$ cat src/rtl/rename_regfile_pkg.sv
// Shared constants for the rename register file: boolean levels, zero words, default widths.
// Latency/backpressure: n/a (constants only).
package rename_regfile_pkg;

   localparam logic TRUE  = 1'b1;
   localparam logic FALSE = 1'b0;

   localparam int DEF_NUM_REGS  = 32;
   localparam int DEF_REG_IDX_W = 5;
   localparam int DEF_DATA_W    = 32;
   localparam int DEF_ROB_TAG_W = 4;
   localparam int DEF_NUM_RD    = 2;

   localparam logic [DEF_DATA_W-1:0]    ZERO_DATA    = '0;
   localparam logic [DEF_ROB_TAG_W-1:0] ZERO_TAG_ROB = '0;

endpackage

$ cat src/rtl/rename_regfile_rdport.sv
// Per-port operand read mux: x0 forcing, then same-cycle commit and CDB bypass over the table entry.
// Latency: combinational. Backpressure: none, a read is always answered.
module rename_regfile_rdport
   import rename_regfile_pkg::*;
#(
   parameter int REG_IDX_W = DEF_REG_IDX_W,
   parameter int DATA_W    = DEF_DATA_W,
   parameter int ROB_TAG_W = DEF_ROB_TAG_W
) (
   input  logic [REG_IDX_W-1:0] idx,
   input  logic [DATA_W-1:0]    ent_value,
   input  logic                 ent_busy,
   input  logic [ROB_TAG_W-1:0] ent_tag,
   input  logic                 cmt_valid,
   input  logic [REG_IDX_W-1:0] cmt_idx,
   input  logic [ROB_TAG_W-1:0] cmt_tag,
   input  logic [DATA_W-1:0]    cmt_value,
   input  logic                 cdb_valid,
   input  logic [ROB_TAG_W-1:0] cdb_tag,
   input  logic [DATA_W-1:0]    cdb_value,
   output logic [DATA_W-1:0]    rd_value,
   output logic [ROB_TAG_W-1:0] rd_tag,
   output logic                 rd_busy
);

   always_comb begin
      rd_value = ent_value;
      rd_tag   = '0;
      rd_busy  = FALSE;
      if (idx == '0) begin
         rd_value = '0;
      end else if (ent_busy) begin
         // Commit wins over CDB: it carries the architecturally final value.
         if (cmt_valid && (cmt_idx == idx) && (cmt_tag == ent_tag)) begin
            rd_value = cmt_value;
         end else if (cdb_valid && (cdb_tag == ent_tag)) begin
            rd_value = cdb_value;
         end else begin
            rd_busy = TRUE;
            rd_tag  = ent_tag;
         end
      end
   end

endmodule

$ cat src/rtl/rename_regfile.sv
// Architectural register file with ROB-tag renaming, N bypassed read ports and busy occupancy count.
// Latency: reads combinational, updates one cycle. Backpressure: rdy=0 freezes all state.
module rename_regfile
   import rename_regfile_pkg::*;
#(
   parameter int NUM_REGS  = DEF_NUM_REGS,
   parameter int REG_IDX_W = DEF_REG_IDX_W,
   parameter int DATA_W    = DEF_DATA_W,
   parameter int ROB_TAG_W = DEF_ROB_TAG_W,
   parameter int NUM_RD    = DEF_NUM_RD
) (
   input  logic                          clk,
   input  logic                          rst,
   input  logic                          rdy,
   input  logic [NUM_RD*REG_IDX_W-1:0]   rd_idx,
   output logic [NUM_RD*DATA_W-1:0]      rd_value,
   output logic [NUM_RD*ROB_TAG_W-1:0]   rd_tag,
   output logic [NUM_RD-1:0]             rd_busy,
   input  logic                          ren_valid,
   input  logic [REG_IDX_W-1:0]          ren_idx,
   input  logic [ROB_TAG_W-1:0]          ren_tag,
   input  logic                          cdb_valid,
   input  logic [ROB_TAG_W-1:0]          cdb_tag,
   input  logic [DATA_W-1:0]             cdb_value,
   input  logic                          cmt_valid,
   input  logic [REG_IDX_W-1:0]          cmt_idx,
   input  logic [ROB_TAG_W-1:0]          cmt_tag,
   input  logic [DATA_W-1:0]             cmt_value,
   input  logic                          flush,
   output logic [REG_IDX_W:0]            busy_count
);

   logic [DATA_W-1:0]    values [NUM_REGS];
   logic [ROB_TAG_W-1:0] tags   [NUM_REGS];
   logic [NUM_REGS-1:0]  busy;

   logic ren_we;
   logic cmt_we;
   logic cmt_clr;
   logic cnt_inc;
   logic cnt_dec;
   logic [REG_IDX_W:0] busy_count_nxt;

   assign ren_we  = ren_valid && (ren_idx != '0);
   assign cmt_we  = cmt_valid && (cmt_idx != '0);
   assign cmt_clr = cmt_we && busy[cmt_idx] && (tags[cmt_idx] == cmt_tag);

   // A same-cycle rename of the committing register keeps it busy, so no decrement then.
   assign cnt_inc = ren_we && !busy[ren_idx];
   assign cnt_dec = cmt_clr && !(ren_we && (ren_idx == cmt_idx));

   always_comb begin
      busy_count_nxt = busy_count;
      if (flush) begin
         busy_count_nxt = '0;
      end else begin
         busy_count_nxt = busy_count + {{REG_IDX_W{1'b0}}, cnt_inc}
                                     - {{REG_IDX_W{1'b0}}, cnt_dec};
      end
   end

   always_ff @(posedge clk or negedge rst) begin
      if (!rst) begin
         for (int k = 0; k < NUM_REGS; k++) begin
            values[k] <= '0;
            tags[k]   <= '0;
         end
         busy       <= '0;
         busy_count <= '0;
      end else if (rdy) begin
         // The committing instruction is older than any flushing branch, so its value always lands.
         if (cmt_we) begin
            values[cmt_idx] <= cmt_value;
         end
         if (flush) begin
            busy <= '0;
            for (int k = 0; k < NUM_REGS; k++) begin
               tags[k] <= '0;
            end
         end else begin
            if (cmt_clr) begin
               busy[cmt_idx] <= FALSE;
            end
            if (ren_we) begin
               busy[ren_idx] <= TRUE;
               tags[ren_idx] <= ren_tag;
            end
         end
         busy_count <= busy_count_nxt;
      end
   end

   for (genvar p = 0; p < NUM_RD; p++) begin : g_rd
      logic [REG_IDX_W-1:0] idx;
      assign idx = rd_idx[p*REG_IDX_W +: REG_IDX_W];

      rename_regfile_rdport #(
         .REG_IDX_W (REG_IDX_W),
         .DATA_W    (DATA_W),
         .ROB_TAG_W (ROB_TAG_W)
      ) u_rdport (
         .idx       (idx),
         .ent_value (values[idx]),
         .ent_busy  (busy[idx]),
         .ent_tag   (tags[idx]),
         .cmt_valid (cmt_valid),
         .cmt_idx   (cmt_idx),
         .cmt_tag   (cmt_tag),
         .cmt_value (cmt_value),
         .cdb_valid (cdb_valid),
         .cdb_tag   (cdb_tag),
         .cdb_value (cdb_value),
         .rd_value  (rd_value[p*DATA_W +: DATA_W]),
         .rd_tag    (rd_tag[p*ROB_TAG_W +: ROB_TAG_W]),
         .rd_busy   (rd_busy[p])
      );
   end

endmodule

$ cat config.mk
export PLATFORM = ihp-sg13g2
export DESIGN_NAME = rename_regfile
export DESIGN_NICKNAME = d
export VERILOG_FILES = /design/src/rtl/rename_regfile_pkg.sv /design/src/rtl/rename_regfile_rdport.sv /design/src/rtl/rename_regfile.sv
export SDC_FILE = /design/constraint.sdc
export NUM_CORES = 2
export LEC_CHECK = 0
export ABC_AREA = 1
export ABC_CLOCK_PERIOD_IN_PS = 2090
export BUFFER_PORTS_ARGS = -buffer_cell sg13g2_buf_2
export CORE_ASPECT_RATIO = 0.7
export CORE_MARGIN = 17
export CORE_UTILIZATION = 57
export DETAILED_ROUTE_END_ITERATION = 8
export PLACE_DENSITY = 0.86
export SLEW_MARGIN = 30
export SYNTH_ARGS = -nofsm -noshare
export SYNTH_HDL_FRONTEND = slang
export SYNTH_SLANG_ARGS = --single-unit
$ cat constraint.sdc
create_clock -name clk -period 2.09 [get_ports clk]
set_input_delay 0.3135 -clock clk [delete_from_list [all_inputs] [get_ports clk]]
set_output_delay 0.3135 -clock clk [all_outputs]
set_load 0.05 [all_outputs]
$ cat ihp-sg13g2_excerpts/config.mk
# Excerpt of ihp-sg13g2/config.mk
# The design's config.mk overrides what is set with ?=.
export DONT_USE_CELLS += \
sg13g2_lgcp_1 \
sg13g2_sighold \
sg13g2_slgcp_1 \
sg13g2_dfrbp_2
export IO_PLACER_V ?= Metal2
export IO_PLACER_H ?= Metal3
export CORE_MARGIN ?= 17.5
export PLACE_DENSITY ?= 0.65
export MIN_ROUTING_LAYER    ?= Metal2
export MAX_ROUTING_LAYER    ?= Metal5
$ cat ihp-sg13g2_excerpts/tech.lef
# Excerpt of ihp-sg13g2/lef/sg13g2_tech.lef
LAYER Metal1
  TYPE ROUTING ;
  DIRECTION HORIZONTAL ;
  PITCH 0.42 ;
  WIDTH 0.16 ;
END Metal1
LAYER Metal2
  TYPE ROUTING ;
  DIRECTION VERTICAL ;
  PITCH 0.48 ;
  WIDTH 0.20 ;
END Metal2
LAYER Metal3
  TYPE ROUTING ;
  DIRECTION HORIZONTAL ;
  PITCH 0.42 ;
  WIDTH 0.20 ;
END Metal3
LAYER Metal4
  TYPE ROUTING ;
  DIRECTION VERTICAL ;
  PITCH 0.48 ;
  WIDTH 0.20 ;
END Metal4
LAYER Metal5
  TYPE ROUTING ;
  DIRECTION HORIZONTAL ;
  PITCH 0.42 ;
  WIDTH 0.20 ;
END Metal5
# Excerpt of ihp-sg13g2/lef/sg13g2_stdcell.lef
SITE CoreSite
  CLASS CORE ;
  SIZE 0.48 BY 3.78 ;
END CoreSite
$ cat ihp-sg13g2_excerpts/setRC.tcl
# Excerpt of ihp-sg13g2/setRC.tcl
# Resistance in kohm and capacitance in pF, per um of wire. Final timing uses extracted values instead.
set_layer_rc -layer Metal2 -resistance 2.53519E-03 -capacitance 1.69121E-04
set_layer_rc -layer Metal3 -resistance 1.54329E-03 -capacitance 1.82832E-04
set_layer_rc -layer Metal4 -resistance 6.31424E-04 -capacitance 1.66454E-04
set_layer_rc -layer Metal5 -resistance 6.84051E-04 -capacitance 8.57431E-05
set_wire_rc -signal -resistance 2.07259E-03 -capacitance 1.73072E-04
set_wire_rc -clock -resistance 2.48603E-03 -capacitance 1.44812E-04
$ cat ihp-sg13g2_excerpts/cells.lib
/* An excerpt, not the whole library; the values are those that the flow read. Cells: for some kinds
   of gate, the type with the most total area after synthesis. Some cells of the worst setup path
   after synthesis are included. Delay tables are given for some arcs of that path. Where several
   tables fit an arc's edges, the slowest sets its delay; tables that set no delay on this path are
   left out. Other cells, attributes and tables are omitted. */
/* ihp-sg13g2/lib/sg13g2_stdcell_typ_1p20V_25C.lib */
library (sg13g2_stdcell_typ_1p20V_25C) {
  delay_model : table_lookup;
  capacitive_load_unit (1,pf);
  leakage_power_unit : "1pW";
  time_unit : "1ns";
  voltage_unit : "1V";
  nom_temperature : 25;
  nom_voltage : 1.2;
  operating_conditions (sg13g2_stdcell_typ_1p20V_25C) {
    process : 1;
    temperature : 25;
    voltage : 1.2;
  }
  lu_table_template (TIMING_DELAY_7x7ds1) {
    variable_1 : input_net_transition;
    variable_2 : total_output_net_capacitance;
  }
  cell (sg13g2_a21oi_1) {
    area : 9.072;
    cell_leakage_power : 114.477;
    pin (Y) {
      direction : "output";
      function : "!((A1*A2)+B1)";
      timing () {
        related_pin : "B1";
        timing_sense : negative_unate;
        timing_type : combinational;
        when : "(A1 * !A2)";
        cell_fall (TIMING_DELAY_7x7ds1) {
          index_1 ("0.0186, 0.0966, 0.174, 0.3294, 0.6408, 1.263, 2.5074");
          index_2 ("0.001, 0.0234, 0.039, 0.0648, 0.108, 0.18, 0.3");
          values ( \
            "0.0222611, 0.0743531, 0.10908, 0.166455, 0.262454, 0.422416, 0.68893", \
            "0.0440485, 0.120523, 0.158282, 0.216673, 0.31273, 0.47274, 0.739557", \
            "0.0556424, 0.155019, 0.199287, 0.263072, 0.361697, 0.521813, 0.78804", \
            "0.0705636, 0.206756, 0.263456, 0.340963, 0.451861, 0.618426, 0.885465", \
            "0.0902977, 0.282609, 0.35997, 0.462048, 0.600134, 0.793414, 1.07854", \
            "0.11463, 0.387467, 0.498386, 0.638619, 0.826027, 1.07259, 1.41312", \
            "0.142128, 0.521548, 0.682962, 0.887897, 1.14802, 1.48885, 1.93339" \
          );
        }
      }
    }
    pin (A1) {
      direction : "input";
      capacitance : 0.00301392;
      rise_capacitance : 0.00298592;
      fall_capacitance : 0.00304192;
    }
    pin (A2) {
      direction : "input";
      capacitance : 0.00304949;
      rise_capacitance : 0.00309582;
      fall_capacitance : 0.00300316;
    }
    pin (B1) {
      direction : "input";
      capacitance : 0.00287829;
      rise_capacitance : 0.0029488;
      fall_capacitance : 0.00280779;
    }
  }
  cell (sg13g2_buf_1) {
    area : 7.2576;
    cell_leakage_power : 110.317;
    pin (X) {
      direction : "output";
      function : "A";
    }
    pin (A) {
      direction : "input";
      capacitance : 0.00226339;
      rise_capacitance : 0.00229273;
      fall_capacitance : 0.00223405;
    }
  }
  cell (sg13g2_buf_2) {
    area : 9.072;
    pin (X) {
      direction : "output";
      function : "A";
      timing () {
        related_pin : "A";
        timing_sense : positive_unate;
        timing_type : combinational;
        cell_fall (TIMING_DELAY_7x7ds1) {
          index_1 ("0.0186, 0.0966, 0.174, 0.3294, 0.6408, 1.263, 2.5074");
          index_2 ("0.001, 0.0468, 0.078, 0.1296, 0.216, 0.36, 0.6");
          values ( \
            "0.0610477, 0.122568, 0.157706, 0.215185, 0.311077, 0.470558, 0.736255", \
            "0.0973287, 0.160149, 0.195372, 0.252816, 0.348678, 0.508213, 0.773823", \
            "0.121182, 0.185907, 0.221283, 0.278717, 0.374545, 0.533945, 0.799671", \
            "0.154834, 0.224317, 0.259635, 0.317004, 0.4127, 0.572011, 0.837483", \
            "0.200369, 0.278554, 0.314848, 0.371552, 0.466412, 0.625818, 0.890958", \
            "0.25536, 0.348347, 0.386094, 0.442896, 0.537948, 0.696205, 0.961124", \
            "0.323575, 0.436744, 0.478766, 0.539276, 0.635419, 0.794093, 1.05872" \
          );
        }
      }
    }
    pin (A) {
      direction : "input";
      capacitance : 0.00261926;
      rise_capacitance : 0.002663;
      fall_capacitance : 0.00257552;
    }
  }
  cell (sg13g2_dfrbpq_1) {
    area : 48.9888;
    cell_leakage_power : 510.516;
    pin (Q) {
      direction : "output";
      function : "IQ";
    }
    pin (CLK) {
      direction : "input";
      capacitance : 0.00276968;
      rise_capacitance : 0.00296935;
      fall_capacitance : 0.00253673;
    }
    pin (D) {
      direction : "input";
      capacitance : 0.00141962;
      rise_capacitance : 0.00140953;
      fall_capacitance : 0.00142972;
    }
    pin (RESET_B) {
      direction : "input";
      capacitance : 0.00508666;
      rise_capacitance : 0.00509659;
      fall_capacitance : 0.00507838;
    }
    ff (IQ,IQN) {
      clear : "RESET_B'";
      clocked_on : "CLK";
      next_state : "D";
    }
  }
  cell (sg13g2_nand2_1) {
    area : 7.2576;
    cell_leakage_power : 81.2456;
    pin (Y) {
      direction : "output";
      function : "!(A*B)";
    }
    pin (A) {
      direction : "input";
      capacitance : 0.00288593;
      rise_capacitance : 0.00292764;
      fall_capacitance : 0.00284422;
    }
    pin (B) {
      direction : "input";
      capacitance : 0.00297812;
      rise_capacitance : 0.00309603;
      fall_capacitance : 0.0028602;
    }
  }
  cell (sg13g2_nand4_1) {
    area : 10.8864;
    pin (Y) {
      direction : "output";
      function : "!(A*B*C*D)";
      timing () {
        related_pin : "C";
        timing_sense : negative_unate;
        timing_type : combinational;
        cell_fall (TIMING_DELAY_7x7ds1) {
          index_1 ("0.0186, 0.0966, 0.174, 0.3294, 0.6408, 1.263, 2.5074");
          index_2 ("0.001, 0.0234, 0.039, 0.0648, 0.108, 0.18, 0.3");
          values ( \
            "0.0791897, 0.257114, 0.379621, 0.581898, 0.920276, 1.48483, 2.42468", \
            "0.10484, 0.287102, 0.410026, 0.612881, 0.951772, 1.51633, 2.45636", \
            "0.122763, 0.31317, 0.436788, 0.639716, 0.978718, 1.5433, 2.48382", \
            "0.149237, 0.359991, 0.487556, 0.692292, 1.03187, 1.59691, 2.53813", \
            "0.184844, 0.43981, 0.57861, 0.793643, 1.13878, 1.70466, 2.64554", \
            "0.231357, 0.56474, 0.728882, 0.968928, 1.3381, 1.91894, 2.86522", \
            "0.305536, 0.750595, 0.96008, 1.24848, 1.67121, 2.30329, 3.28792" \
          );
        }
      }
    }
    pin (A) {
      direction : "input";
      capacitance : 0.00287103;
      rise_capacitance : 0.00290247;
      fall_capacitance : 0.00283958;
    }
    pin (B) {
      direction : "input";
      capacitance : 0.00301034;
      rise_capacitance : 0.00310698;
      fall_capacitance : 0.00291369;
    }
    pin (C) {
      direction : "input";
      capacitance : 0.00302907;
      rise_capacitance : 0.00313842;
      fall_capacitance : 0.00291972;
    }
    pin (D) {
      direction : "input";
      capacitance : 0.00299934;
      rise_capacitance : 0.00312127;
      fall_capacitance : 0.00287742;
    }
  }
  cell (sg13g2_o21ai_1) {
    area : 9.072;
    cell_leakage_power : 126.64;
    pin (Y) {
      direction : "output";
      function : "!((A1+A2)*B1)";
    }
    pin (A1) {
      direction : "input";
      capacitance : 0.00337155;
      rise_capacitance : 0.00346418;
      fall_capacitance : 0.00327892;
    }
    pin (A2) {
      direction : "input";
      capacitance : 0.0033406;
      rise_capacitance : 0.00352754;
      fall_capacitance : 0.00315366;
    }
    pin (B1) {
      direction : "input";
      capacitance : 0.00320963;
      rise_capacitance : 0.00329962;
      fall_capacitance : 0.00311964;
    }
  }
}
======== Word level (Yosys, flattened, before mapping) ========
Index checks and enable logic that the tools add are counted.
word-level totals
  input bits .............................. 103
  flip-flop bits (word level) ............. 1190
  output and inout port bits .............. 80
operators by class
  bitwise operators ....................... 7
  multiplexer cells ....................... 65
  reduce and logical (&&, ||, !) cells .... 26
  add/subtract/negate cells ............... 2
  eq/ne operators ......................... 8
  order comparisons ....................... 12
operators by type and width
  kind                                                                   count
  1024-bit bitwise mux                                                   1
  32-bit 2-to-1 mux                                                      18
  32-bit binary-select mux with 5-bit select                             2
  128-bit 2-to-1 mux                                                     2
  32-bit demux with 5-bit select                                         1
  128-bit bitwise mux                                                    1
  4-bit binary-select mux with 5-bit select                              3
  4-bit 2-to-1 mux                                                       15
  32-bit AND                                                             1
  32-bit NOT                                                             1
  32-bit bitwise OR                                                      1
  6-bit >= comparator, second input constant                             4
  5-bit by 6-bit < comparator with 1-bit output, second input constant   4
  5-bit NOT with 6-bit output                                            4
  1-bit binary-select mux with 5-bit select                              4
  4-bit demux with 5-bit select                                          1
  4-bit == test                                                          5
  1-bit logical AND                                                      17
  5-bit == test                                                          3
  1-bit 2-to-1 mux                                                       14
  6-bit by 1-bit < comparator with 1-bit output, second input constant   2
  1-bit demux with 5-bit select                                          2
  5-bit by 1-bit >= comparator with 1-bit output, second input constant  2
  5-bit logical NOT                                                      2
  other kinds (7)                                                        10

======== Depth between registers and ports, before layout ========
  depth in word-level cells ............... 12
  gate-level depth with buffers ........... 28

======== Cells and area by module ========
A second synthesis with hierarchy kept.
unflattened totals
  cells, all modules ...................... 9783
  area total of the unflattened synthesis .. 129345.5 um^2
modules (own cells, without submodules)
  module                 instances  cells each  area an instance (um^2)
  rename_regfile         1          9015        123383.4
  rename_regfile_rdport  2          384         2981.0

======== Worst setup path after synthesis ========
OpenSTA, ideal clock, no wires.
  path kind ............................... input to output
  from .................................... in rd_idx[7]
  to ...................................... out rd_value[32]
  stages on the path ...................... 18
  required time ........................... 1.776 ns
  setup slack ............................. -0.414 ns
  arrival time ............................ 2.190 ns
  buffers on the path ..................... 7
  cells stage by stage .................... buf_2 -> inv_2 -> buf_8 -> buf_4 -> buf_4 -> o21ai_1 -> nand3_1 -> nand3_1 -> nand4_1 -> o21ai_1 -> xnor2_1 -> nand4_1 -> buf_2 -> buf_8 -> buf_4 -> nor2_1 -> a21oi_1 -> a221oi_1
on the way
  cells in the longest elaborated chain, start to end .. 10
RTL lines
  what                                                 line                                          source
  from (decl)                                          rename_regfile.sv:15                          input logic [NUM_RD*REG_IDX_W-1:0] rd_idx,
  5-bit NOT with 6-bit output (implied by the code)    rename_regfile.sv:103, rename_regfile.sv:105
  4-bit binary-select mux with 5-bit select            rename_regfile.sv:105                         .ent_tag (tags[idx]),
  4-bit 2-to-1 mux (implied by the code) (2 in a row)  rename_regfile.sv:105
  4-bit == test                                        rename_regfile_rdport.sv:36                   end else if (cdb_valid && (cdb_tag == ent_tag)) begin
  1-bit logical AND                                    rename_regfile_rdport.sv:36
  32-bit 2-to-1 mux                                    rename_regfile_rdport.sv:36
  32-bit 2-to-1 mux                                    rename_regfile_rdport.sv:34                   if (cmt_valid && (cmt_idx == idx) && (cmt_tag == ent_tag)) begin
  32-bit 2-to-1 mux                                    rename_regfile_rdport.sv:32                   end else if (ent_busy) begin
  32-bit 2-to-1 mux (*)                                rename_regfile_rdport.sv:30                   if (idx == '0) begin
  to (decl)                                            rename_regfile.sv:16                          output logic [NUM_RD*DATA_W-1:0] rd_value,
Mark *: on every way between the ends. The rest lies on a longest branch, timed or not. The select of a mux whose other input is x is not followed.

======== Final worst setup path ========
  from .................................... in rd_idx[2]
  to ...................................... out rd_value[28]
Same word-level chain as after synthesis.

======== Use of the excerpt's cells after synthesis ========
cells by type
  library cell                   count  total area (um^2)
  dfrbpq_1                       1158   56729.0
  o21ai_1                        1991   18062.4
  nand2_1                        1415   10269.5
  a21oi_1                        1071   9716.1
  buf_1                          607    4405.4
  buf_2                          234    2122.8
  nand4_1                        23     250.4
  types not in the excerpt (32)  2591   25229.5
  all cells                      9090   126785.1

======== Cell delays on the worst setup path before layout ========
OpenSTA, ideal clock, no wires.
start of the path
  path kind ............................... input to output
  arrival at the input port ............... 0.3135 ns
arc by arc
  library cell  pins   edge in and out  input transition (ns)  load capacitance (pF)  arc delay (ns)
  buf_2         A->X   rise->rise       0.0000                 0.0153                 0.0690
  inv_2         A->Y   rise->fall       0.0421                 0.0084                 0.0326
  buf_8         A->X   fall->fall       0.0231                 0.0277                 0.0746
  buf_4         A->X   fall->fall       0.0261                 0.0314                 0.0871
  buf_4         A->X   fall->fall       0.0387                 0.0298                 0.0921
  o21ai_1       A1->Y  fall->rise       0.0379                 0.0029                 0.0874
  nand3_1       A->Y   rise->fall       0.0672                 0.0028                 0.0716
  nand3_1       A->Y   fall->rise       0.0569                 0.0029                 0.0435
  nand4_1       A->Y   rise->fall       0.0480                 0.0031                 0.0842
  o21ai_1       B1->Y  fall->rise       0.0833                 0.0132                 0.0972
  xnor2_1       B->Y   rise->rise       0.1672                 0.0031                 0.1264
  nand4_1       C->Y   rise->fall       0.0811                 0.0026                 0.1125
  buf_2         A->X   fall->fall       0.0719                 0.0140                 0.1036
  buf_8         A->X   fall->fall       0.0361                 0.0290                 0.0813
  buf_4         A->X   fall->fall       0.0270                 0.0284                 0.0855
  nor2_1        B->Y   fall->rise       0.0366                 0.0030                 0.0525
  a21oi_1       B1->Y  rise->fall       0.0466                 0.0029                 0.0353
  a221oi_1      B1->Y  fall->rise       0.0437                 0.0500                 0.5405
at the end point
  arrival time ............................ 2.1904 ns
  required time ........................... 1.7765 ns
  setup slack ............................. -0.4139 ns

==> flow_summary.yaml <==
sta:
  fin_crit_sh: 1.662
  max_slew_margin: 0.7371
  grt_setup_unrepaired: "yes"
  fmax_mhz: 287.8
  drv_fanout: 2
  fin_crit_ps: 3474
  setup_slack_ps: -1384
  skew_ps: 16.71
  worst_pin_slew_ps: 659.3
  finalSetupViolations: 111
  slew_viol_final: 0
  hold_viol_final: 0
  holdWs_ps: 101.6
power_and_ir_drop:
  p_leak_nw: 5471
  power_density_mw_per_mm2: 420.0
  ir_worst_vdd_mv: 15.79
drt:
  drtIter0Drc: 13190
  vias: 87710
  post_drt_wl_per_cell_um: 42.95
  wl_um: 462500
  ant_nets: 0
  drcViolationCount: 0
  via_per_inst: 8.146
  firstDrtPassIters: 9
setup_path:
  cp_num_buf_inv: 11
  worstRegToRegCells: 20
  cp_max_fo: 7
  worst-path-stages: 22
  end_kind: "output pin"
  slowest_stage: "nor4_2"
  critPathMaxStageDelay_ps: 560
  crit_family: "buffers and inverters"
  critPathLaunchType: "input port"
  required_ps: 1780
  path_class: "input port to output pin"
  path_cells: "buf_2, buf_2, buf_8, buf_1, a21oi_1, o21ai_1, a21o_1, nand3_1, o21ai_1, buf_1, o21ai_1, nor4_2, buf_8, nor2_2, nor2_2, buf_8, inv_16, buf_1, buf_1, nand2b_1, o21ai_1, buf_4"
  worstPathArrival_ps: 3160
global_routing:
  grt_pass1_vias: 78030
  antenna_found_initial: 0
  grt_pass1_wl_um: 641200
  grt_max_degree: 17
  grt.overflow.total: 0
  globalRouteTotalUtil: 0.2160
yosys:
  synth_area_per_cell_um2: 13.95
  seq_area_frac_synth: 0.4474
  synthesis.area_mm2: 0.1268
  synth_top_area_frac: 0.4474
  netlist_top_cells_area: "dfrbpq_1, o21ai_1, nand2_1, a21oi_1, buf_1"
  ys_types: 39
  synth_ff_type: "dfrbpq_1"
  yosysWarnings: 1
  mappedNetlistNets: 9193
  synth-seq-cells: 1158
  yosys.area.top_type: "dfrbpq_1"
  syn_inst: 9090
run:
  cap_violations: 0
finish:
  fin_cells: 10770
  final_common_cell: "o21ai_1"
  area.growth.synth_to_final_pct: 22.92
  fin_util: 0.7110
  nNetsFinal: 10860
  drive_gt1_frac: 0.1419
  most-common-layout-cells: "o21ai_1, buf_1, nand2_1, dfrbpq_1, a21oi_1"
min_path:
  min_path_type: "input port to register"
  holdPathStages: 2
placement:
  port-buffer-count: 182
  dpl.hpwl_um: 326300
  dp_cells: 10520
  gp_congestion: 0.6563
  place_ws_ps: -1179
clocking:
  clockBufferDepth: 4
  cts.hold.buffers_added: 0
  clkSinkCount: 1158
  cts_tree: "built"
  h-tree-depth: 5
  clk_pin_slew_worst_paths_ps: 30
  clk_latency_ps: 450
  cts_made_buffers: 194
  cts_root_buf: "buf_16"
floorplan:
  die_x_um: 597.7
  ios: 183
  num_rows: 103
  tap_cells: 0
  dieArea_mm2: 0.2562
  initial_core_util: 0.5784
  core_mm2: 0.2192
  die_h_um: 428.6
status:
  violations: "fanout limit, setup timing"
  status: "complete, but fails checks"
[repair_timing]
action | 4_1_cts | 5_1_grt
endpoints found under the setup margin | 103 | 108
pin swaps | 57 | 61
setup buffers | 26 | 25
gates resized for setup | 215 | 111
[routing by layer]
metal / up-vias / track usage / wire length, um
Metal1: 35340 / - / -
Metal2: 39260 / 0.4590 / 163200
Metal3: 11590 / 0.3304 / 189100
Metal4: 1517 / 0.07760 / 93900
Metal5: - / 0.01570 / 16250
[synth_stat cells (82+ instances only)]
cell      instances
a21oi_1        1071
a221oi_1         95
a22oi_1         378
buf_1           607
buf_2           234
dfrbpq_1       1158
inv_1           561
nand2_1        1415
nand2b_1        185
nand3_1         326
nor2_1          382
nor2_2           82
o21ai_1        1991
[path summary, 6_finish.rpt]
path	from	endpoint	slack [ps]
worst max-delay path	rd_idx[2]	rd_value[28]	-1380
max in group asynchronous	rst	values[235]	740
min in group asynchronous	rst	values[355]	500
worst min register to register	values[847]	values[847]	280
worst min-delay path	rdy	busy_count[2]	100
worst max register to register	tags[81]	busy_count[5]	-190
[power breakdown]
part / switching, mW / total, mW / internal [mW]
clock: 7.76 / 22.3 / 14.6
sequential: 1.54 / 34.9 / 33.4
combinational: 5.41 / 8.25 / 2.84
total: 14.7 / 65.5 / 50.8
[state kept, by name (all words and copies together), names as in the netlist]
| name | count |
|---|---|
| tags | 128 |
| values | 992 |
| busy_count | 6 |
| busy | 32 |
[cell type report]
| type | instances | area [um2] |
|---|---|---|
| Fill cell | 8560 | 63360 |
| Multi-Input combinational cell | 6385 | 57820 |
| Sequential cell | 1158 | 56750 |
| Timing Repair Buffer | 2423 | 28260 |
| Clock buffer | 209 | 9480 |
| Inverter | 591 | 3542 |
| Clock inverter | 1 | 7.258 |
| Antenna cell | 1 | 5.443 |
[cells by family after synthesis]
family          count (synthesis)  share of synthesized area
simple gates                 2704                     0.1725
compound gates               3607                     0.2697
mux                            49                   0.007012
flops                        1158                     0.4474
buf+inv                      1547                     0.1005
xor+xnor                       25                   0.002862
[per-stage QoR]
| step | power, mW | area, um2 | TNS, ps |
|---|---|---|---|
| final | 65.46 | 155900 | -85100 |
| after global routing | 66.32 | 155900 | -95920 |
| after CTS | 64.17 | 155100 | -71200 |
| after global placement | 41.64 | 144100 | -152090 |
| after detailed placement | 42.14 | 144100 | -209740 |
| after floorplan | 38.90 | 127300 | -20080 |
Note: power is estimated with default switching activity, not from simulation.
